The PDK used here is IHP SG13G2 with a modified .lib file: the timing, capacitance and power values were changed, while the .lef, .gds and wire RC files are unchanged. All results below are for the modified .lib, and differ from what the original PDK gives.

<file path="src/rtl/mac_sequencer.sv">
// ---------------------------------------------------------------------------
// mac_sequencer
//   Sequences a dot-product job onto an external multiply-accumulate unit.
//   A start in IDLE latches the element count. The MAC is then cleared once,
//   and one A/B operand pair is streamed per cycle whenever both sources have
//   data. After the last pair, the final accumulator value is captured and a
//   one-cycle done pulse is raised.
//
// Ports
//   clk, rst_n          clock; asynchronous reset, active HIGH despite the name
//   start, abort, len   job control; len is latched when start is accepted
//   a_valid/a_data      A operand source (FIFO style)
//   b_valid/b_data      B operand source (FIFO style)
//   a_rd_en/b_rd_en     pop strobes back to the A/B sources
//   mac_en/mac_clr      MAC accumulate enable / accumulator clear
//   mac_a/mac_b         MAC operands, forced to zero when mac_en is low
//   mac_cout            MAC accumulator value
//   busy, done          job in flight / one-cycle completion pulse
//   result/result_valid captured dot product and its qualifier
//   dbg_state           current FSM state (IDLE=0 CLEAR=1 RUN=2 DRAIN=3 DONE=4)
//
// Source handshake: x_valid=1 means x_data holds the head element. The
// sequencer pops a source by raising x_rd_en for one cycle while x_valid=1,
// and the element is consumed on that rising edge. The A and B sources are
// always popped together (rd_en only when both valids are high), so the two
// streams can never drift out of step.
// ---------------------------------------------------------------------------
module mac_sequencer #(
    parameter int DATA_WIDTH = 8,
    parameter int LEN_W      = 4
) (
    input  logic                    clk,
    input  logic                    rst_n,
    input  logic                    start,
    input  logic                    abort,
    input  logic [LEN_W-1:0]        len,
    input  logic                    a_valid,
    input  logic [DATA_WIDTH-1:0]   a_data,
    input  logic                    b_valid,
    input  logic [DATA_WIDTH-1:0]   b_data,
    output logic                    a_rd_en,
    output logic                    b_rd_en,
    output logic                    mac_en,
    output logic                    mac_clr,
    output logic [DATA_WIDTH-1:0]   mac_a,
    output logic [DATA_WIDTH-1:0]   mac_b,
    input  logic [3*DATA_WIDTH-1:0] mac_cout,
    output logic                    busy,
    output logic                    done,
    output logic [3*DATA_WIDTH-1:0] result,
    output logic                    result_valid,
    output logic [2:0]              dbg_state
);

    typedef enum logic [2:0] {
        S_IDLE  = 3'd0,
        S_CLEAR = 3'd1,
        S_RUN   = 3'd2,
        S_DRAIN = 3'd3,
        S_DONE  = 3'd4
    } state_t;

    state_t                  r_state;
    state_t                  w_next;
    logic [LEN_W-1:0]        r_len;
    logic [LEN_W-1:0]        r_cnt;
    logic [3*DATA_WIDTH-1:0] r_result;
    logic                    r_result_valid;

    logic w_fire;       // one operand pair handed to the MAC this cycle
    logic w_accept;     // start accepted in IDLE
    logic w_cancel;     // abort honoured in CLEAR/RUN/DRAIN
    logic w_capture;    // DRAIN completing normally: sample the accumulator
    logic w_last;       // current fire is the final element of the job

    assign w_last = (r_cnt == r_len - LEN_W'(1));

    // State register
    always_ff @(posedge clk or posedge rst_n) begin
        if (rst_n) begin
            r_state <= S_IDLE;
        end else begin
            r_state <= w_next;
        end
    end

    // Next-state and per-cycle strobes
    always_comb begin
        w_next    = r_state;
        w_fire    = 1'b0;
        w_accept  = 1'b0;
        w_cancel  = 1'b0;
        w_capture = 1'b0;
        mac_clr   = 1'b0;
        case (r_state)
            S_IDLE: begin
                // Abort outranks a simultaneous start.
                if (start && !abort) begin
                    w_accept = 1'b1;
                    w_next   = (len == '0) ? S_DONE : S_CLEAR;
                end
            end
            S_CLEAR: begin
                if (abort) begin
                    w_cancel = 1'b1;
                    w_next   = S_IDLE;
                end else begin
                    mac_clr = 1'b1;
                    w_next  = S_RUN;
                end
            end
            S_RUN: begin
                if (abort) begin
                    w_cancel = 1'b1;
                    w_next   = S_IDLE;
                end else if (a_valid && b_valid) begin
                    w_fire = 1'b1;
                    if (w_last) begin
                        w_next = S_DRAIN;
                    end
                end
            end
            S_DRAIN: begin
                if (abort) begin
                    w_cancel = 1'b1;
                    w_next   = S_IDLE;
                end else begin
                    w_capture = 1'b1;
                    w_next    = S_DONE;
                end
            end
            S_DONE: begin
                // Abort is deliberately not looked at: the job is complete.
                w_next = S_IDLE;
            end
            default: begin
                w_next = S_IDLE;
            end
        endcase
    end

    // Job bookkeeping and result capture
    always_ff @(posedge clk or posedge rst_n) begin
        if (rst_n) begin
            r_len          <= '0;
            r_cnt          <= '0;
            r_result       <= '0;
            r_result_valid <= 1'b0;
        end else begin
            if (w_accept) begin
                r_len          <= len;
                r_cnt          <= '0;
                r_result_valid <= 1'b0;
                if (len == '0) begin
                    r_result <= '0;
                end
            end
            if (w_fire) begin
                r_cnt <= r_cnt + LEN_W'(1);
            end
            if (w_cancel) begin
                r_result_valid <= 1'b0;
            end
            if (w_capture) begin
                r_result <= mac_cout;
            end
            // Entering DONE, either from DRAIN or from a zero-length start.
            // This is placed last so it takes precedence over the clear on
            // accept.
            if (w_next == S_DONE && r_state != S_DONE) begin
                r_result_valid <= 1'b1;
            end
        end
    end

    assign mac_en       = w_fire;
    assign a_rd_en      = w_fire;
    assign b_rd_en      = w_fire;
    assign mac_a        = w_fire ? a_data : '0;
    assign mac_b        = w_fire ? b_data : '0;
    assign busy         = (r_state != S_IDLE);
    assign done         = (r_state == S_DONE);
    assign result       = r_result;
    assign result_valid = r_result_valid;
    assign dbg_state    = r_state;

endmodule

</file>
<file path="config.mk">
export PLATFORM = ihp-sg13g2
export DESIGN_NAME = mac_sequencer
export DESIGN_NICKNAME = d
export VERILOG_FILES = /design/src/rtl/mac_sequencer.sv
export SDC_FILE = /design/constraint.sdc
export NUM_CORES = 1
export LEC_CHECK = 0
export CAP_MARGIN = 20
export CORE_ASPECT_RATIO = 1.25
export CORE_MARGIN = 22
export CORE_UTILIZATION = 61
export CTS_CLUSTER_SIZE = 8
export DETAILED_ROUTE_END_ITERATION = 6
export DONT_BUFFER_PORTS = 1
export LIB_FILES = /design/modified/sg13g2_stdcell_typ_1p20V_25C.lib
export MAX_ROUTING_LAYER = Metal4
export PLACE_DENSITY_LB_ADDON = 0.2
export SETUP_SLACK_MARGIN = 0.2
export SYNTH_ARGS = -nofsm -noshare
export SYNTH_HDL_FRONTEND = slang
export SYNTH_SLANG_ARGS = --single-unit
</file>
<file path="constraint.sdc">
create_clock -name clk -period 1.1 [get_ports clk]
set_input_delay 0.165 -clock clk [delete_from_list [all_inputs] [get_ports clk]]
set_output_delay 0.165 -clock clk [all_outputs]
set_load 0.03 [all_outputs]
</file>
<file path="ihp-sg13g2_excerpts/config.mk">
# Some lines of ihp-sg13g2/config.mk
# A value set with ?= is a default, which the design's own settings replace.
export DONT_USE_CELLS += \
sg13g2_lgcp_1 \
sg13g2_sighold \
sg13g2_slgcp_1 \
sg13g2_dfrbp_2
export IO_PLACER_V ?= Metal2
export IO_PLACER_H ?= Metal3
export MIN_ROUTING_LAYER    ?= Metal2
export MAX_ROUTING_LAYER    ?= Metal5
</file>
<file path="ihp-sg13g2_excerpts/tech.lef">
# Some lines of ihp-sg13g2/lef/sg13g2_tech.lef
LAYER Metal2
  TYPE ROUTING ;
  DIRECTION VERTICAL ;
  PITCH 0.48 ;
  WIDTH 0.20 ;
END Metal2
LAYER Metal3
  TYPE ROUTING ;
  DIRECTION HORIZONTAL ;
  PITCH 0.42 ;
  WIDTH 0.20 ;
END Metal3
LAYER Metal4
  TYPE ROUTING ;
  DIRECTION VERTICAL ;
  PITCH 0.48 ;
  WIDTH 0.20 ;
END Metal4
LAYER Metal5
  TYPE ROUTING ;
  DIRECTION HORIZONTAL ;
  PITCH 0.42 ;
  WIDTH 0.20 ;
END Metal5
# Some lines of ihp-sg13g2/lef/sg13g2_stdcell.lef
SITE CoreSite
  CLASS CORE ;
  SIZE 0.48 BY 3.78 ;
END CoreSite
</file>
<file path="ihp-sg13g2_excerpts/setRC.tcl">
# Some lines of ihp-sg13g2/setRC.tcl
# Resistance in kohm and capacitance in pF, per um of wire. Final timing uses extracted values instead.
set_layer_rc -layer Metal2 -resistance 2.53519E-03 -capacitance 1.69121E-04
set_layer_rc -layer Metal3 -resistance 1.54329E-03 -capacitance 1.82832E-04
set_layer_rc -layer Metal4 -resistance 6.31424E-04 -capacitance 1.66454E-04
set_layer_rc -layer Metal5 -resistance 6.84051E-04 -capacitance 8.57431E-05
set_wire_rc -signal -resistance 2.07259E-03 -capacitance 1.73072E-04
set_wire_rc -clock -resistance 2.48603E-03 -capacitance 1.44812E-04
</file>
<file path="ihp-sg13g2_excerpts/modified/cells.lib">
/* Modified .lib (not the original IHP SG13G2 values) */
/* Excerpt of the modified library that the flow read. Cells: for some kinds of gate, the type with
   the most total area after synthesis of the first run. Some cells of the worst setup path after
   layout of the first run are included. Delay tables are given for some arcs of that path, cut to
   the rows and columns near its slews and loads. Further tables are examples, with their first few
   index points only. Other cells, attributes and tables are omitted. */
/* /design/modified/sg13g2_stdcell_typ_1p20V_25C.lib (modified) */
library (sg13g2_stdcell_typ_1p20V_25C) {
  delay_model : table_lookup;
  capacitive_load_unit (1,pf);
  leakage_power_unit : "1pW";
  time_unit : "1ns";
  voltage_unit : "1V";
  nom_voltage : 1.2;
  power_lut_template (POWER_7x7ds1) {
    variable_1 : input_transition_time;
    variable_2 : total_output_net_capacitance;
  }
  lu_table_template (TIMING_DELAY_7x7ds1) {
    variable_1 : input_net_transition;
    variable_2 : total_output_net_capacitance;
  }
  power_lut_template (passive_POWER_7x1ds1) {
    variable_1 : input_transition_time;
  }
  cell (sg13g2_a221oi_1) {
    area : 14.5152;
    cell_leakage_power : 159.435;
    pin (Y) {
      direction : "output";
      function : "!((A1*A2)+(B1*B2)+C1)";
      max_capacitance : 0.3;
      timing () {
        related_pin : "A1";
        timing_sense : negative_unate;
        timing_type : combinational;
        cell_rise (TIMING_DELAY_7x7ds1) {
          index_1 ("0.0186, 0.0966, 0.174");
          index_2 ("0.001, 0.0234, 0.039");
          values ( \
            "0.0736851, 0.212071, 0.306995", \
            "0.0932445, 0.233082, 0.328242", \
            "0.10682, 0.24892, 0.344282" \
          );
        }
      }
    }
    pin (A1) {
      direction : "input";
      capacitance : 0.00225458;
    }
    pin (A2) {
      direction : "input";
      capacitance : 0.00228188;
    }
    pin (B1) {
      direction : "input";
      capacitance : 0.00222264;
    }
    pin (B2) {
      direction : "input";
      capacitance : 0.00229565;
    }
    pin (C1) {
      direction : "input";
      capacitance : 0.00217048;
    }
  }
  cell (sg13g2_and2_1) {
    area : 9.072;
    cell_leakage_power : 183.021;
    pin (X) {
      direction : "output";
      function : "(A*B)";
      max_capacitance : 0.3;
    }
    pin (A) {
      direction : "input";
      capacitance : 0.0029748;
    }
    pin (B) {
      direction : "input";
      capacitance : 0.00296726;
    }
  }
  cell (sg13g2_and2_2) {
    area : 10.8864;
    pin (X) {
      direction : "output";
      function : "(A*B)";
      max_capacitance : 0.6;
      timing () {
        related_pin : "A";
        timing_sense : positive_unate;
        timing_type : combinational;
        cell_rise (TIMING_DELAY_7x7ds1) {
          index_1 ("0.0186, 0.0966, 0.174");
          index_2 ("0.001, 0.0468");
          values ( \
            "0.0878263, 0.1711", \
            "0.126733, 0.210908", \
            "0.15458, 0.240792" \
          );
        }
      }
    }
    pin (A) {
      direction : "input";
      capacitance : 0.00297021;
    }
    pin (B) {
      direction : "input";
      capacitance : 0.00298727;
    }
  }
  cell (sg13g2_buf_1) {
    area : 7.2576;
    cell_leakage_power : 187.539;
    pin (X) {
      direction : "output";
      function : "A";
      max_capacitance : 0.3;
      timing () {
        related_pin : "A";
        timing_sense : positive_unate;
        timing_type : combinational;
        cell_rise (TIMING_DELAY_7x7ds1) {
          index_1 ("0.0186, 0.0966, 0.174");
          index_2 ("0.001, 0.0234, 0.039");
          values ( \
            "0.0347906, 0.0807205, 0.111224", \
            "0.058082, 0.10446, 0.135012", \
            "0.0726516, 0.119545, 0.15004" \
          );
        }
      }
    }
    pin (A) {
      direction : "input";
      capacitance : 0.00192388;
    }
  }
  cell (sg13g2_dfrbpq_1) {
    area : 48.9888;
    cell_leakage_power : 781.089;
    pin (Q) {
      direction : "output";
      function : "IQ";
      max_capacitance : 0.3;
    }
    pin (CLK) {
      direction : "input";
      capacitance : 0.00271429;
      internal_power () {
        rise_power (passive_POWER_7x1ds1) {
          index_1 ("0.0186, 0.0966");
          values ( \
            "0.0117096, 0.0113001" \
          );
        }
      }
    }
    pin (D) {
      direction : "input";
      capacitance : 0.00139123;
    }
    pin (RESET_B) {
      direction : "input";
      capacitance : 0.00498493;
    }
    ff (IQ,IQN) {
      clear : "RESET_B'";
      clocked_on : "CLK";
      next_state : "D";
    }
  }
  cell (sg13g2_dfrbpq_2) {
    area : 50.8032;
    pin (Q) {
      direction : "output";
      function : "IQ";
      max_capacitance : 0.6;
      timing () {
        related_pin : "CLK";
        timing_sense : non_unate;
        timing_type : rising_edge;
        cell_rise (TIMING_DELAY_7x7ds1) {
          index_1 ("0.0186, 0.0966");
          index_2 ("0.0468, 0.078");
          values ( \
            "0.169864, 0.200791", \
            "0.196517, 0.227421" \
          );
        }
      }
    }
    pin (CLK) {
      direction : "input";
      capacitance : 0.00272348;
    }
    pin (D) {
      direction : "input";
      capacitance : 0.00139481;
    }
    pin (RESET_B) {
      direction : "input";
      capacitance : 0.00502811;
    }
    ff (IQ,IQN) {
      clear : "RESET_B'";
      clocked_on : "CLK";
      next_state : "D";
    }
  }
  cell (sg13g2_inv_1) {
    area : 5.4432;
    cell_leakage_power : 66.7834;
    pin (Y) {
      direction : "output";
      function : "!(A)";
      max_capacitance : 0.3;
    }
    pin (A) {
      direction : "input";
      capacitance : 0.00301082;
    }
  }
  cell (sg13g2_inv_8) {
    area : 18.144;
    pin (Y) {
      direction : "output";
      function : "!(A)";
      max_capacitance : 2.4;
      timing () {
        related_pin : "A";
        timing_sense : negative_unate;
        timing_type : combinational;
        cell_rise (TIMING_DELAY_7x7ds1) {
          index_1 ("0.0186, 0.0966");
          index_2 ("0.001, 0.1872");
          values ( \
            "0.0115955, 0.0600858", \
            "0.0213352, 0.0901806" \
          );
        }
      }
    }
    pin (A) {
      direction : "input";
      capacitance : 0.0235732;
    }
  }
  cell (sg13g2_mux2_1) {
    area : 18.144;
    cell_leakage_power : 374.435;
    pin (X) {
      direction : "output";
      function : "(!S*A0)+(S*A1)";
      max_capacitance : 0.3;
      timing () {
        related_pin : "A0";
        timing_sense : positive_unate;
        timing_type : combinational;
        cell_rise (TIMING_DELAY_7x7ds1) {
          index_1 ("0.0186, 0.0966, 0.174");
          index_2 ("0.001, 0.0234");
          values ( \
            "0.0800954, 0.151691", \
            "0.1161, 0.188033", \
            "0.1406, 0.213439" \
          );
        }
      }
    }
    pin (A0) {
      direction : "input";
      capacitance : 0.00294738;
    }
    pin (A1) {
      direction : "input";
      capacitance : 0.00305769;
    }
    pin (S) {
      direction : "input";
      capacitance : 0.00535333;
    }
  }
  cell (sg13g2_nand3_1) {
    area : 9.072;
    cell_leakage_power : 151.702;
    pin (Y) {
      direction : "output";
      function : "!(A*B*C)";
      max_capacitance : 0.3;
      internal_power () {
        related_pin : "C";
        rise_power (POWER_7x7ds1) {
          index_1 ("0.0186, 0.0966, 0.174");
          index_2 ("0.001, 0.0234");
          values ( \
            "0.00258449, 0.00259759", \
            "0.00235118, 0.00248034", \
            "0.00241699, 0.00241836" \
          );
        }
      }
    }
    pin (A) {
      direction : "input";
      capacitance : 0.00311015;
    }
    pin (B) {
      direction : "input";
      capacitance : 0.00325025;
    }
    pin (C) {
      direction : "input";
      capacitance : 0.0032175;
    }
  }
  cell (sg13g2_nand4_1) {
    area : 10.8864;
    pin (Y) {
      direction : "output";
      function : "!(A*B*C*D)";
      max_capacitance : 0.3;
      timing () {
        related_pin : "A";
        timing_sense : negative_unate;
        timing_type : combinational;
        cell_fall (TIMING_DELAY_7x7ds1) {
          index_1 ("0.0186, 0.0966");
          index_2 ("0.001, 0.0234");
          values ( \
            "0.0588565, 0.243296", \
            "0.0857823, 0.277586" \
          );
        }
      }
    }
    pin (A) {
      direction : "input";
      capacitance : 0.00310071;
    }
    pin (B) {
      direction : "input";
      capacitance : 0.00325117;
    }
    pin (C) {
      direction : "input";
      capacitance : 0.0032714;
    }
    pin (D) {
      direction : "input";
      capacitance : 0.00323929;
    }
  }
  cell (sg13g2_nor2_1) {
    area : 7.2576;
    cell_leakage_power : 137.653;
    pin (Y) {
      direction : "output";
      function : "!(A+B)";
      max_capacitance : 0.3;
    }
    pin (A) {
      direction : "input";
      capacitance : 0.00231092;
    }
    pin (B) {
      direction : "input";
      capacitance : 0.00221849;
    }
  }
  cell (sg13g2_nor2b_2) {
    area : 12.7008;
    pin (Y) {
      direction : "output";
      function : "!(A+!B_N)";
      max_capacitance : 0.6;
      timing () {
        related_pin : "B_N";
        timing_sense : positive_unate;
        timing_type : combinational;
        cell_rise (TIMING_DELAY_7x7ds1) {
          index_1 ("0.0186, 0.0966");
          index_2 ("0.001, 0.0468");
          values ( \
            "0.0573468, 0.156207", \
            "0.0851063, 0.184053" \
          );
        }
      }
    }
    pin (A) {
      direction : "input";
      capacitance : 0.00431045;
    }
    pin (B_N) {
      direction : "input";
      capacitance : 0.00203716;
    }
  }
  cell (sg13g2_o21ai_1) {
    area : 9.072;
    cell_leakage_power : 200.091;
    pin (Y) {
      direction : "output";
      function : "!((A1+A2)*B1)";
      max_capacitance : 0.3;
      timing () {
        related_pin : "A1";
        timing_sense : negative_unate;
        timing_type : combinational;
        cell_rise (TIMING_DELAY_7x7ds1) {
          index_1 ("0.0186, 0.0966, 0.174");
          index_2 ("0.001, 0.0234");
          values ( \
            "0.0487943, 0.163248", \
            "0.0696043, 0.186903", \
            "0.0831353, 0.207148" \
          );
        }
      }
      internal_power () {
        related_pin : "B1";
        rise_power (POWER_7x7ds1) {
          index_1 ("0.0186, 0.0966, 0.174");
          index_2 ("0.001, 0.0234, 0.039");
          values ( \
            "0.00127734, 0.0016647, 0.00165895", \
            "0.00116167, 0.00148667, 0.00151607", \
            "0.0012735, 0.00137757, 0.00148041" \
          );
        }
      }
    }
    pin (A1) {
      direction : "input";
      capacitance : 0.00370871;
    }
    pin (A2) {
      direction : "input";
      capacitance : 0.00367466;
    }
    pin (B1) {
      direction : "input";
      capacitance : 0.00353059;
    }
  }
  cell (sg13g2_or2_1) {
    area : 9.072;
    cell_leakage_power : 109.15;
    pin (X) {
      direction : "output";
      function : "(A+B)";
      max_capacitance : 0.3;
      timing () {
        related_pin : "A";
        timing_sense : positive_unate;
        timing_type : combinational;
        cell_rise (TIMING_DELAY_7x7ds1) {
          index_1 ("0.0186, 0.0966");
          index_2 ("0.001, 0.0234");
          values ( \
            "0.040584, 0.0880855", \
            "0.0673419, 0.11522" \
          );
        }
      }
    }
    pin (A) {
      direction : "input";
      capacitance : 0.00274031;
    }
    pin (B) {
      direction : "input";
      capacitance : 0.0025498;
    }
  }
  cell (sg13g2_xor2_1) {
    area : 14.5152;
    cell_leakage_power : 384.419;
    pin (X) {
      direction : "output";
      function : "(A^B)";
      max_capacitance : 0.3;
      timing () {
        related_pin : "A";
        timing_sense : non_unate;
        timing_type : combinational;
        cell_rise (TIMING_DELAY_7x7ds1) {
          index_1 ("0.0186, 0.0966");
          index_2 ("0.001, 0.0234");
          values ( \
            "0.0663606, 0.215454", \
            "0.0986937, 0.252857" \
          );
        }
      }
    }
    pin (A) {
      direction : "input";
      capacitance : 0.00586018;
    }
    pin (B) {
      direction : "input";
      capacitance : 0.00523832;
    }
  }
}
</file>
(results with the modified .lib)
## Word level (Yosys, flattened, before mapping)

Index checks and enable logic that the tools add are counted.
Widths: inputs -> output; s select.

- Reduce and logical (&&, ||, !) cells: 13
- Add/sub/neg operators: 2
- Multiplexer cells: 28
- Eq/ne operators: 7

Operator list:

| operator | count |
|---|---|
| $mux 24 | 3 |
| $mux 3 | 6 |
| $mux 8 | 2 |
| $mux 1 | 13 |
| $pmux 3 s4 | 1 |
| $mux 4 | 2 |
| $eq 3x2->1 const B | 2 |
| $eq 3x3->1 const B | 2 |
| $reduce_bool 2->1 | 3 |
| $reduce_bool 3->1 | 2 |
| $add 4x1->4 const B | 1 |
| $eq 4x4->1 | 1 |
| $logic_not 4->1 | 1 |
| $sub 4x1->4 const B | 1 |
| $eq 3x1->1 const B | 1 |
| $logic_and 1x1->1 | 3 |
| $logic_not 3->1 | 1 |
| $ne 3x3->1 const B | 1 |
| $reduce_or 3->1 | 1 |
| $mux 2 | 1 |
| $reduce_and 2->1 | 1 |
| $logic_not 1->1 | 1 |

- Input port bits: 50
- Word-level logic and storage cells: 55
- Flip-flop bits (word level): 36
- Output and inout bits: 50

## Depth between registers and ports, before layout

Gate-level depths: netlist of the first run.

- Depth in word-level cells: 9
- Mapped depth: 6
- Depth with buffers taken out: 5

## Worst setup path before layout of the first run

No wires, ideal clock.

- Path type: reg-to-output
- Start: reg r_state[1], in the netlist dbg_state[1]
- End: out mac_a[5]
- Path slack: 0.031 ns
- Stages on the path, launching flop included: 7
- Data required time: 0.935 ns
- Path buffers: 2
- Data arrival time: 0.904 ns
- Cells stage by stage: dfrbpq_1 -> nor2b_2 -> nand4_1 -> buf_4 -> inv_8 -> buf_1 -> and2_1

- Longest elaborated chain between the ends: 3

Ends and longest elaborated chain:

| element | line | text |
|---|---|---|
| from (decl) | 63 | `state_t r_state;` |
| from (signal assigned) | 83 | `r_state <= w_next;` |
| $eq 3x2->1 | 95 | `case (r_state)` |
| $mux 1 | 95 |  |
| named net a_rd_en | 41 | `output logic a_rd_en,` |
| $mux 8 | 179 | `assign mac_a = w_fire ? a_data : '0;` |
| to (decl) | 45 | `output logic [DATA_WIDTH-1:0] mac_a,` |

The timed path passes the listed nets, and every way through them passes these cells.

## Worst setup path after layout of the first run

- Start: reg r_state[1], in the netlist dbg_state[1]
- End: out mac_b[5]

- Longest elaborated chain between the ends: 3

Ends and longest elaborated chain:

| element | line | text |
|---|---|---|
| $eq 3x2->1 | 95 |  |
| $mux 1 | 95 |  |
| $mux 8 | 180 | `assign mac_b = w_fire ? b_data : '0;` |
| to (decl) | 46 | `output logic [DATA_WIDTH-1:0] mac_b,` |

No other way between the ends.

## Use of the excerpt's cells after synthesis of the first run

Instances and area:

| cell type | count | area (um2) |
|---|---|---|
| dfrbpq_1 | 36 | 1763.6 |
| o21ai_1 | 30 | 272.2 |
| nand3_1 | 29 | 263.1 |
| inv_1 | 32 | 174.2 |
| and2_1 | 18 | 163.3 |
| mux2_1 | 6 | 108.9 |
| buf_1 | 10 | 72.6 |
| nor2_1 | 5 | 36.3 |
| nand4_1 | 3 | 32.7 |
| a221oi_1 | 2 | 29.0 |
| or2_1 | 3 | 27.2 |
| inv_8 | 1 | 18.1 |
| xor2_1 | 1 | 14.5 |
| nor2b_2 | 1 | 12.7 |
| types not in the excerpt (13) | 23 | 237.7 |
| all cells | 200 | 3226.0 |

## Slew, load and delay along the final worst setup path of the first run

Extracted parasitics: loads include the wires, and delays are computed at the effective capacitance, not at the whole load.

- Path type: reg-to-output
- Launch clock arrival: 0.1405 ns

Arc by arc:

| cell type | timing arc | transitions | input wire delay (ns) | input slew (ns) | fanout | output load (pF) | arc delay (ns) |
|---|---|---|---|---|---|---|---|
| dfrbpq_2 | CLK -> Q | rise -> rise | 0.0000 | 0.0273 | 7 | 0.0601 | 0.1856 |
| nor2b_2 | B_N -> Y | rise -> rise | 0.0007 | 0.0914 | 1 | 0.0052 | 0.0922 |
| nand4_1 | A -> Y | rise -> fall | 0.0000 | 0.0303 | 1 | 0.0036 | 0.0841 |
| buf_4 | A -> X | fall -> fall | 0.0000 | 0.0812 | 2 | 0.0308 | 0.0790 |
| inv_8 | A -> Y | fall -> rise | 0.0008 | 0.0270 | 7 | 0.0409 | 0.0233 |
| buf_1 | A -> X | rise -> rise | 0.0004 | 0.0204 | 2 | 0.0088 | 0.0514 |
| and2_2 | A -> X | rise -> rise | 0.0000 | 0.0311 | 1 | 0.0380 | 0.1608 |

- Data arrival time: 0.8196 ns
- Data required time: 0.9350 ns
- Path slack: 0.1154 ns

(results with the modified .lib)
==> results of run 1 <==
## power by group
group / switching, mW / internal [mW]
clock: 0.311 / 0.224
combinational: 0.176 / 0.124
sequential: 0.358 / 2.27
## synth_stat cells (all sizes together), types with 3 or more instances
cell | n | area (sq um)
inv | 33 | 192.3
nor4 | 3 | 32.66
and2 | 18 | 163.3
buf | 14 | 114.3
o21ai | 30 | 272.2
nand3 | 29 | 263.1
or2 | 3 | 27.22
nand2b | 4 | 36.29
nand2 | 4 | 29.03
nand4 | 3 | 32.66
dfrbpq | 36 | 1764
nor2 | 6 | 47.17
mux2 | 6 | 108.9
## flip-flops by register name, summed over array words and instances, names as in the netlist
register	flops
r_cnt	4
r_len	4
result_valid	1
dbg_state	3
result	24
## critical path: stages, from the launching register on
cell and delay, ns:
dfrbpq_2 0.19, nor2b_2 0.09, nand4_1 0.08, buf_4 0.08, inv_8 0.02, buf_1 0.05
and2_2 0.16
## final timing paths
check	end	slack, ns	depth (start not counted)
max	mac_b[5]	0.12	6
min	result[17]$_DFFE_PP0P_	0.1	2
max reg2reg	r_len[1]$_DFFE_PP0P_	0.19	5
min reg2reg	r_cnt[2]$_DFFE_PP0P_	0.24	2
max in group asynchronous	result[16]$_DFFE_PP0P_	0.70	2
min in group asynchronous	r_cnt[0]$_DFFE_PP0P_	0.20	1
## cell families (layout without fill, tap and decap cells)
kind of cell    Yosys count  after routing
buf+inv                  47             90
xor+xnor                  1              1
compound gates           33             33
simple gates             77             77
mux                       6              6
flops                    36             36
## through the flow
step / hold WS (ns) / instance area [sq um] / utilization / total power, mW / instances
3_5_place_dp: 0.2344 / 3386 / 0.6582 / 2.942 / 219
6_report: 0.09864 / 3796 / 0.7379 / 3.468 / 243
5_1_grt: 0.09063 / 3796 / 0.7379 / 3.592 / 243
4_1_cts: 0.09518 / 3767 / 0.7323 / 3.476 / 240
2_1_floorplan: 0.2112 / 3251 / - / 2.810 / 200
3_3_place_gp: 0.2283 / 3386 / 0.6582 / 2.910 / 219
## routing by layer
layer | global-route usage | up-vias | wire (microns)
Metal5 | - | - | 0
Metal4 | 0 | 0 | 143
Metal3 | 0.09860 | 35 | 2792
Metal2 | 0.2399 | 685 | 4759
Metal1 | - | 766 | -
## final cells by class
| class | count | area, sq um |
|---|---|---|
| Clock inverter | 4 | 21.77 |
| Multi-Input combinational cell | 117 | 1174 |
| Timing Repair Buffer | 41 | 489.9 |
| Fill cell | 214 | 1348 |
| Inverter | 33 | 192.3 |
| Clock buffer | 12 | 152.4 |
| Sequential cell | 36 | 1765 |
## what timing repair did
action                     4_1_cts  5_1_grt
setup buffers                    5        3
hold endpoints to repair         0        0
setup endpoints to repair       30       51
resized for setup               23        4
pin swaps                       11        7
==> flow_metrics.env, run 1 <==
export IMPL_crit_required_ns=0.94
export IMPL_dr_pass1_iters=4
export IMPL_grt_max_degree=9
export IMPL_powerDensity_nw_per_um2=913.6
export IMPL_drv_fanout=0
export IMPL_yosys_area_share_simple=0.2238
export IMPL_synth_area_mux_share=0.03375
export IMPL_synthCells=200
export IMPL_worst_slack_ns=0.1154
export IMPL_cp_start_kind="flip-flop"
export IMPL_yosysSeqAreaShare=0.5467
export IMPL_r2r_start="dbg_state[2]$_DFF_PP0_"
export IMPL_tritoncts="built"
export IMPL_cts_hold_buf=0
export IMPL_gp_congestion=0.7008
export IMPL_drtIter0Drc=79
export IMPL_root_buffer="buf_4"
export IMPL_ir_worst_vdd_uv=12150
export IMPL_vias=1486
export IMPL_leakage_nw=189.3
export IMPL_fmax_ghz=1.016
export IMPL_synthFlopType="dfrbpq_1"
export IMPL_port_buffers=0
export IMPL_yosysUniqueCellTypes=27
export IMPL_syn_to_final_growth_pct=17.66
export IMPL_hp_start="mac_cout[17]"
export IMPL_grt_first_pass_wirelength_microns=11380
export IMPL_die_x_microns=109.0
export IMPL_drv_cap=0
export IMPL_die_h_microns=125.3
export IMPL_cp_arrival_ns=0.82
export IMPL_final_common_cell="inv_1"
export IMPL_setup_violations_final=0
export IMPL_place_ws_ns=0.1302
export IMPL_max_slew_worst_pin_slew_ns=0.2267
export IMPL_overflow=0
export IMPL_start_util=0.6272
export IMPL_ys_ff_latch=36
export IMPL_hold_path_class="in2reg"
export IMPL_synth_compound_area_frac=0.09618
export IMPL_clock_path_buffers=2
export IMPL_final_setup_skew_ns=0.002625
export IMPL_relSlewSlack=0.9096
export IMPL_synth_comb_area_leader="simple AND/OR/NAND/NOR gates"
export IMPL_synth_warning_count=1
export IMPL_via_per_inst=6.115
export IMPL_ant_nets=0
export IMPL_io_pin_count=100
export IMPL_layout_common_cells="inv_1, dfrbpq_1, o21ai_1"
export IMPL_critPathMaxFanout=7
export IMPL_crit_start="dbg_state[1]$_DFF_PP0_"
export IMPL_cts_sinks=36
export IMPL_globalRouteTotalUtil=0.1112
export IMPL_grt_pass1_vias=1494
export IMPL_drcViolationCount=0
export IMPL_clk_latency_ns=0.14
export IMPL_final_nets=288
export IMPL_grt_antenna_before_repair=0
export IMPL_die_area_sq_um=13660
export IMPL_drv_slew=0
export IMPL_cts_max_level=3
export IMPL_antennaDiodeCount=0
export IMPL_criticalPathCategory="reg2out"
export IMPL_syn_area_per_cell_sq_um=16.13
export IMPL_hold_violations=0
export IMPL_synth_nets=250
export IMPL_rows=21
export IMPL_totalWireLength_microns=7695
export IMPL_fin_crit_sh=0.8951
export IMPL_drive_gt1_frac=0.1687
export IMPL_hpwl_microns=6184
export IMPL_wl_per_cell_microns=31.67
export IMPL_grt_setup_unrepaired="yes"
export IMPL_outcome="complete, no violations"
export IMPL_final_setup_tns_ns=0
export IMPL_nWellTaps=0
export IMPL_synth_area_sq_um=3226
export IMPL_endpoint_kind="output pin"
export IMPL_coreArea_sq_um=5144
export IMPL_numCtsBuffers=9
export IMPL_clkTransAtPathRegs_ns=0.03
export IMPL_yosys_area_share_xor_xnor=0.004499
export IMPL_fin_crit_ns=0.9846
Power figures use the tool's default switching activity.
==> inputs of run 2 (changes only) <==
- CELL_PAD_IN_SITES_DETAIL_PLACEMENT: default -> 0
- CELL_PAD_IN_SITES_GLOBAL_PLACEMENT: default -> 1
- CORE_UTILIZATION: 61 -> 46
(results with the modified .lib)
==> run 2 against run 1 <==
Against the previous run: sequential share of layout area shrank 0.089 points; hold slack gained 0.0043 ns; total power shrank 0.48%; register-to-register slack lost 0.02 ns; design area grew 0.19%; largest cell class unchanged; highest routed layer unchanged.
==> flow_metrics.env, run 2 (synthesized netlist as in run 1, its figures left out) <==
export IMPL_outcome="complete, no violations"
export IMPL_critPathMaxFanout=7
export IMPL_final_setup_tns_ns=0
export IMPL_cts_max_level=3
export IMPL_holdPathStages=2
export IMPL_final_nets=283
export IMPL_hpwl_microns=6452
export IMPL_port_buffers=0
export IMPL_worst_slack_ns=0.1104
export IMPL_via_per_inst=6.118
export IMPL_leakage_nw=352.0
export IMPL_grt_max_degree=9
export IMPL_max_slew_worst_pin_slew_ns=0.2302
export IMPL_fin_area_sq_um=3803
export IMPL_nWellTaps=0
export IMPL_vias=1456
export IMPL_drv_cap=0
export IMPL_final_setup_skew_ns=0.002020
export IMPL_r2r_start="dbg_state[1]$_DFF_PP0_"
export IMPL_drv_slew=0
export IMPL_drcViolationCount=0
export IMPL_die_area_sq_um=16360
export IMPL_root_buffer="buf_4"
export IMPL_r2r_cells=8
export IMPL_globalRouteTotalUtil=0.09271
export IMPL_hold_path_class="in2reg"
export IMPL_numCtsBuffers=9
export IMPL_fin_crit_ns=0.9896
export IMPL_place_ws_ns=0.1308
export IMPL_syn_to_final_growth_pct=17.89
export IMPL_wl_per_cell_microns=32.58
export IMPL_crit_required_ns=0.94
export IMPL_fmax_ghz=1.011
export IMPL_totalWireLength_microns=7755
export IMPL_grt_setup_unrepaired="yes"
export IMPL_die_x_microns=118.9
export IMPL_cp_start_kind="flip-flop"
export IMPL_relSlewSlack=0.9082
export IMPL_cts_hold_buf=0
export IMPL_drive_gt1_frac=0.1681
export IMPL_rr_endpoint="r_cnt[3]$_DFFE_PP0P_"
export IMPL_hold_violations=0
export IMPL_fin_worst_hold_slack_ns=0.1029
export IMPL_criticalPathCategory="reg2out"
export IMPL_io_pin_count=100
export IMPL_clkTransAtPathRegs_ns=0.03
export IMPL_start_util=0.4780
export IMPL_die_h_microns=137.6
export IMPL_drtIter0Drc=69
export IMPL_setup_violations_final=0
export IMPL_gp_congestion=0.7235
export IMPL_dpl_cell_area_sq_um=3382
export IMPL_rows=24
export IMPL_layout_common_cells="inv_1, dfrbpq_1, o21ai_1"
export IMPL_cp_arrival_ns=0.82
export IMPL_cts_sinks=36
export IMPL_final_common_cell="inv_1"
export IMPL_overflow=0
export IMPL_grt_antenna_before_repair=0
export IMPL_crit_start="dbg_state[1]$_DFF_PP0_"
export IMPL_ant_nets=0
export IMPL_coreArea_sq_um=6750
export IMPL_fin_crit_sh=0.8996
export IMPL_hold_end="result[3]$_DFFE_PP0P_"
export IMPL_largest_reg_flops=24
export IMPL_clock_path_buffers=2
export IMPL_ir_worst_vdd_uv=5083
export IMPL_drv_fanout=0
export IMPL_powerDensity_nw_per_um2=907.5
export IMPL_tritoncts="built"
export IMPL_clk_latency_ns=0.14
export IMPL_r2r_setup_slack_ns=0.17
export IMPL_dr_pass1_iters=4
export IMPL_grt_first_pass_wirelength_microns=11560
export IMPL_grt_pass1_vias=1498
export IMPL_antennaDiodeCount=0
export IMPL_hp_start="mac_cout[3]"
export IMPL_endpoint_kind="output pin"
## run 2: routing by layer
metal | track usage | vias to the layer above | wire length (microns)
Metal1 | - | 756 | -
Metal2 | 0.1878 | 676 | 4714
Metal3 | 0.09085 | 24 | 2953
Metal4 | 0 | 0 | 87
Metal5 | - | - | 0
## run 2: stage by stage
step / utilization / instances / power [mW]
finish: 0.5634 / 238 / 3.451
global route: 0.5634 / 238 / 3.595
CTS: 0.5516 / 237 / 3.479
detailed placement: 0.5011 / 218 / 2.946
global placement: 0.5011 / 218 / 2.917
floorplan: - / 200 / 2.810
## run 2: timing repair
item	CTS	global route
gates resized for setup	22	8
setup buffers	3	1
setup endpoints to repair	20	45
hold endpoints to repair	0	0
pin swaps	6	8
## run 2: how the worst max path moves through the flow
| stage | end | slack (ns) | cells after the start |
|---|---|---|---|
| 2_1_floorplan | mac_a[5] | 0.23 | 6 |
| 3_3_place_gp | mac_a[4] | 0.16 | 7 |
| 3_5_place_dp | mac_a[0] | 0.13 | 7 |
| 4_1_cts | mac_a[0] | 0.11 | 7 |
| 5_1_grt | mac_a[7] | 0.05 | 7 |
| 6_report | mac_a[7] | 0.11 | 7 |
## run 2: final cells by class
cell class | count | area, sq um
Clock buffer | 12 | 152.4
Clock inverter | 4 | 21.77
Fill cell | 372 | 2947
Inverter | 33 | 192.3
Multi-Input combinational cell | 117 | 1172
Sequential cell | 36 | 1765
Timing Repair Buffer | 36 | 499.0
## run 2: report_power, final
part | total [mW] | switching, mW | internal [mW]
combinational | 0.290 | 0.167 | 0.122
sequential | 2.64 | 0.361 | 2.28
clock | 0.525 | 0.300 | 0.224
total | 3.45 | 0.829 | 2.62
## run 2: critical path, cell delays in order (launching register included)
cell      delay (ns)
dfrbpq_2        0.19
nor2b_2         0.09
nand4_1         0.09
buf_4           0.08
inv_8           0.02
buf_16          0.04
and2_1          0.11
buf_8           0.06
==> inputs of run 3 (changes only) <==
- ABC_AREA: default -> 1
- CORE_UTILIZATION: 46 -> 45
(results with the modified .lib)
==> run 3 against run 2 <==
Against the previous run: register-to-register slack improved by 0.10 ns; sequential share of layout area rose by 2.8 points; fmax rose by 8.0%; clock skew rose by 0.0032 ns; setup slack improved by 0.073 ns.
==> flow_metrics.env, run 3 <==
export IMPL_coreArea_sq_um=6662
export IMPL_crit_start="dbg_state[1]$_DFF_PP0_"
export IMPL_path_delay_family="buffers and inverters"
export IMPL_synth_area_sq_um=3045
export IMPL_power_mw=3.329
export IMPL_wl_per_cell_microns=31.15
export IMPL_final_setup_tns_ns=0
export IMPL_leakage_nw=345.5
export IMPL_worst_slack_ns=0.1837
export IMPL_via_per_inst=5.553
export IMPL_n_fill_cell=391
export IMPL_layout_common_cells="inv_1, dfrbpq_1, buf_1"
export IMPL_die_area_sq_um=15990
export IMPL_cts_sinks=36
export IMPL_path_depth=8
export IMPL_synth_warning_count=1
export IMPL_clock_path_buffers=2
export IMPL_criticalPathCategory="reg2out"
export IMPL_hold_violations=0
export IMPL_grt_antenna_before_repair=0
export IMPL_final_common_cell="inv_1"
export IMPL_final_setup_skew_ns=0.005194
export IMPL_clk_latency_ns=0.15
export IMPL_critPathMaxFanout=6
export IMPL_drtIter0Drc=50
export IMPL_wl_metal3_microns=2747
export IMPL_endpoint_kind="output pin"
export IMPL_root_buffer="buf_4"
export IMPL_nWellTaps=0
export IMPL_setup_violations_final=0
export IMPL_routed_wl_metal4_microns=30
export IMPL_place_inst=206
export IMPL_synth_nets=242
export IMPL_powerDensity_nw_per_um2=925.8
export IMPL_syn_area_per_cell_sq_um=15.86
export IMPL_dr_pass1_iters=4
export IMPL_vias=1316
export IMPL_outcome="complete, no violations"
export IMPL_synthFlopType="dfrbpq_1"
export IMPL_cp_start_kind="flip-flop"
export IMPL_synth_top_cell_by_area="dfrbpq_1"
export IMPL_worstSetupEndpoint="mac_a[0]"
export IMPL_die_x_microns=117.6
export IMPL_rr_endpoint="result[17]$_DFFE_PP0P_"
export IMPL_relSlewSlack=0.9041
export IMPL_numCtsBuffers=9
export IMPL_ys_ff_latch=36
export IMPL_grt_first_pass_wirelength_microns=10660
export IMPL_cp_slowest_stage_delay_ns=0.18
export IMPL_fmax_ghz=1.091
export IMPL_routed_top_layer="Metal4"
export IMPL_place_ws_ns=0.1790
export IMPL_yosysUniqueCellTypes=17
export IMPL_start_util=0.4570
export IMPL_antennaDiodeCount=0
export IMPL_die_h_microns=136.0
export IMPL_r2r_setup_slack_ns=0.27
export IMPL_crit_chain="inv_2 -> nor2_2 -> inv_1 -> nor3_2 -> inv_2 -> buf_2 -> nor2b_1 -> buf_2"
export IMPL_crit_required_ns=0.94
export IMPL_path_buf_inv=5
export IMPL_r2r_cells=11
export IMPL_drv_slew=0
export IMPL_grt_pass1_vias=1363
export IMPL_cts_max_level=3
export IMPL_utilization=0.5398
export IMPL_synth_top_area_frac=0.5794
export IMPL_metal2_length_microns=4606
export IMPL_yosysMostFrequentCell="inv_1"
export IMPL_cp_arrival_ns=0.75
export IMPL_fin_worst_hold_slack_ns=0.08662
export IMPL_layout_cells_non_filler=237
export IMPL_hpwl_microns=5932
export IMPL_fin_crit_ns=0.9163
export IMPL_rows=24
export IMPL_ir_worst_vdd_uv=11370
export IMPL_drcViolationCount=0
export IMPL_fin_crit_sh=0.8330
export IMPL_synthCells=192
export IMPL_r2r_start="dbg_state[1]$_DFF_PP0_"
export IMPL_grt_max_degree=9
export IMPL_grt_setup_unrepaired="yes"
export IMPL_synth_top_cells_by_count="inv_1, dfrbpq_1, nor2_1, a22oi_1, nor2b_1"
export IMPL_drv_fanout=0
export IMPL_gp_congestion=0.7408
export IMPL_dpl_cell_area_sq_um=3179
export IMPL_holdPathStages=2
export IMPL_io_pin_count=100
export IMPL_clkTransAtPathRegs_ns=0.03
export IMPL_syn_to_final_growth_pct=18.12
export IMPL_final_nets=282
export IMPL_largest_reg_flops=24
export IMPL_cp_slowest_cell="dfrbpq_2"
export IMPL_overflow=0
export IMPL_fin_area_sq_um=3596
export IMPL_drv_cap=0
export IMPL_max_slew_worst_pin_slew_ns=0.2404
export IMPL_cts_hold_buf=0
export IMPL_synthTopCellsByArea="dfrbpq_1, a22oi_1, inv_1"
export IMPL_port_buffers=0
export IMPL_hold_path_class="in2reg"
export IMPL_ant_nets=0
export IMPL_drive_gt1_frac=0.2110
export IMPL_yosysSeqAreaShare=0.5794
export IMPL_tritoncts="built"
export IMPL_totalWireLength_microns=7383
export IMPL_globalRouteTotalUtil=0.09138
==> run 3: cell count changes after synthesis, sizes merged, moves of 4 or more <==
cell    before  now
o21ai       30    0
nand3       29    0
a22oi        0   24
nor2         6   28
nor2b        2   24
and2        18    0
inv         33   47
a21oi        1   11
nor3         1    9
buf         14    7
mux2         6    0
nand2b       4    0
==> run 3: how the worst min path moves through the flow <==
stage / startpoint / endpoint
after global placement: r_len[3]$_DFFE_PP0P_ / r_len[3]$_DFFE_PP0P_
after floorplan: r_len[3]$_DFFE_PP0P_ / r_len[3]$_DFFE_PP0P_
after global routing: len[0] / r_len[0]$_DFFE_PP0P_
after detailed placement: r_len[2]$_DFFE_PP0P_ / r_len[2]$_DFFE_PP0P_
final: len[0] / r_len[0]$_DFFE_PP0P_
after CTS: len[0] / r_len[0]$_DFFE_PP0P_
==> run 3: repair_timing <==
item / 4_1_cts / 5_1_grt
pin swaps: 2 / 2
endpoints found under the setup margin: 19 / 27
gates cloned: 0 / 0
setup buffers: 14 / 1
gates resized for setup: 11 / 15
==> run 3: final cells by class <==
cell class | count | area [sq um] | area share
flip-flops and latches | 36 | 1769 | 0.4919
multi-input cells | 102 | 1003 | 0.2790
repair buffers | 36 | 386.5 | 0.1075
inverters | 47 | 263.1 | 0.07316
clock buffers | 12 | 152.4 | 0.04238
clock inverters | 4 | 21.77 | 0.006054
==> run 3: cell families after synthesis <==
logic type / after synthesis / share of synthesized area
buffers and inverters: 54 / 0.1079
DFF: 36 / 0.5794
AOI/OAI and AO/OA: 37 / 0.1285
and+or+nand+nor: 65 / 0.1842
==> run 3: routing by layer <==
layer   vias to the layer above  track usage
Metal1                      719            -
Metal2                      587       0.1920
Metal3                       10      0.08473
Metal4                        0            0
Metal5                        -            -
==> run 3: where the power goes <==
| part | internal (mW) | switching [mW] |
|---|---|---|
| registers | 2.23 | 0.306 |
| logic | 0.126 | 0.148 |
| clock network | 0.224 | 0.297 |
| total | 2.58 | 0.752 |
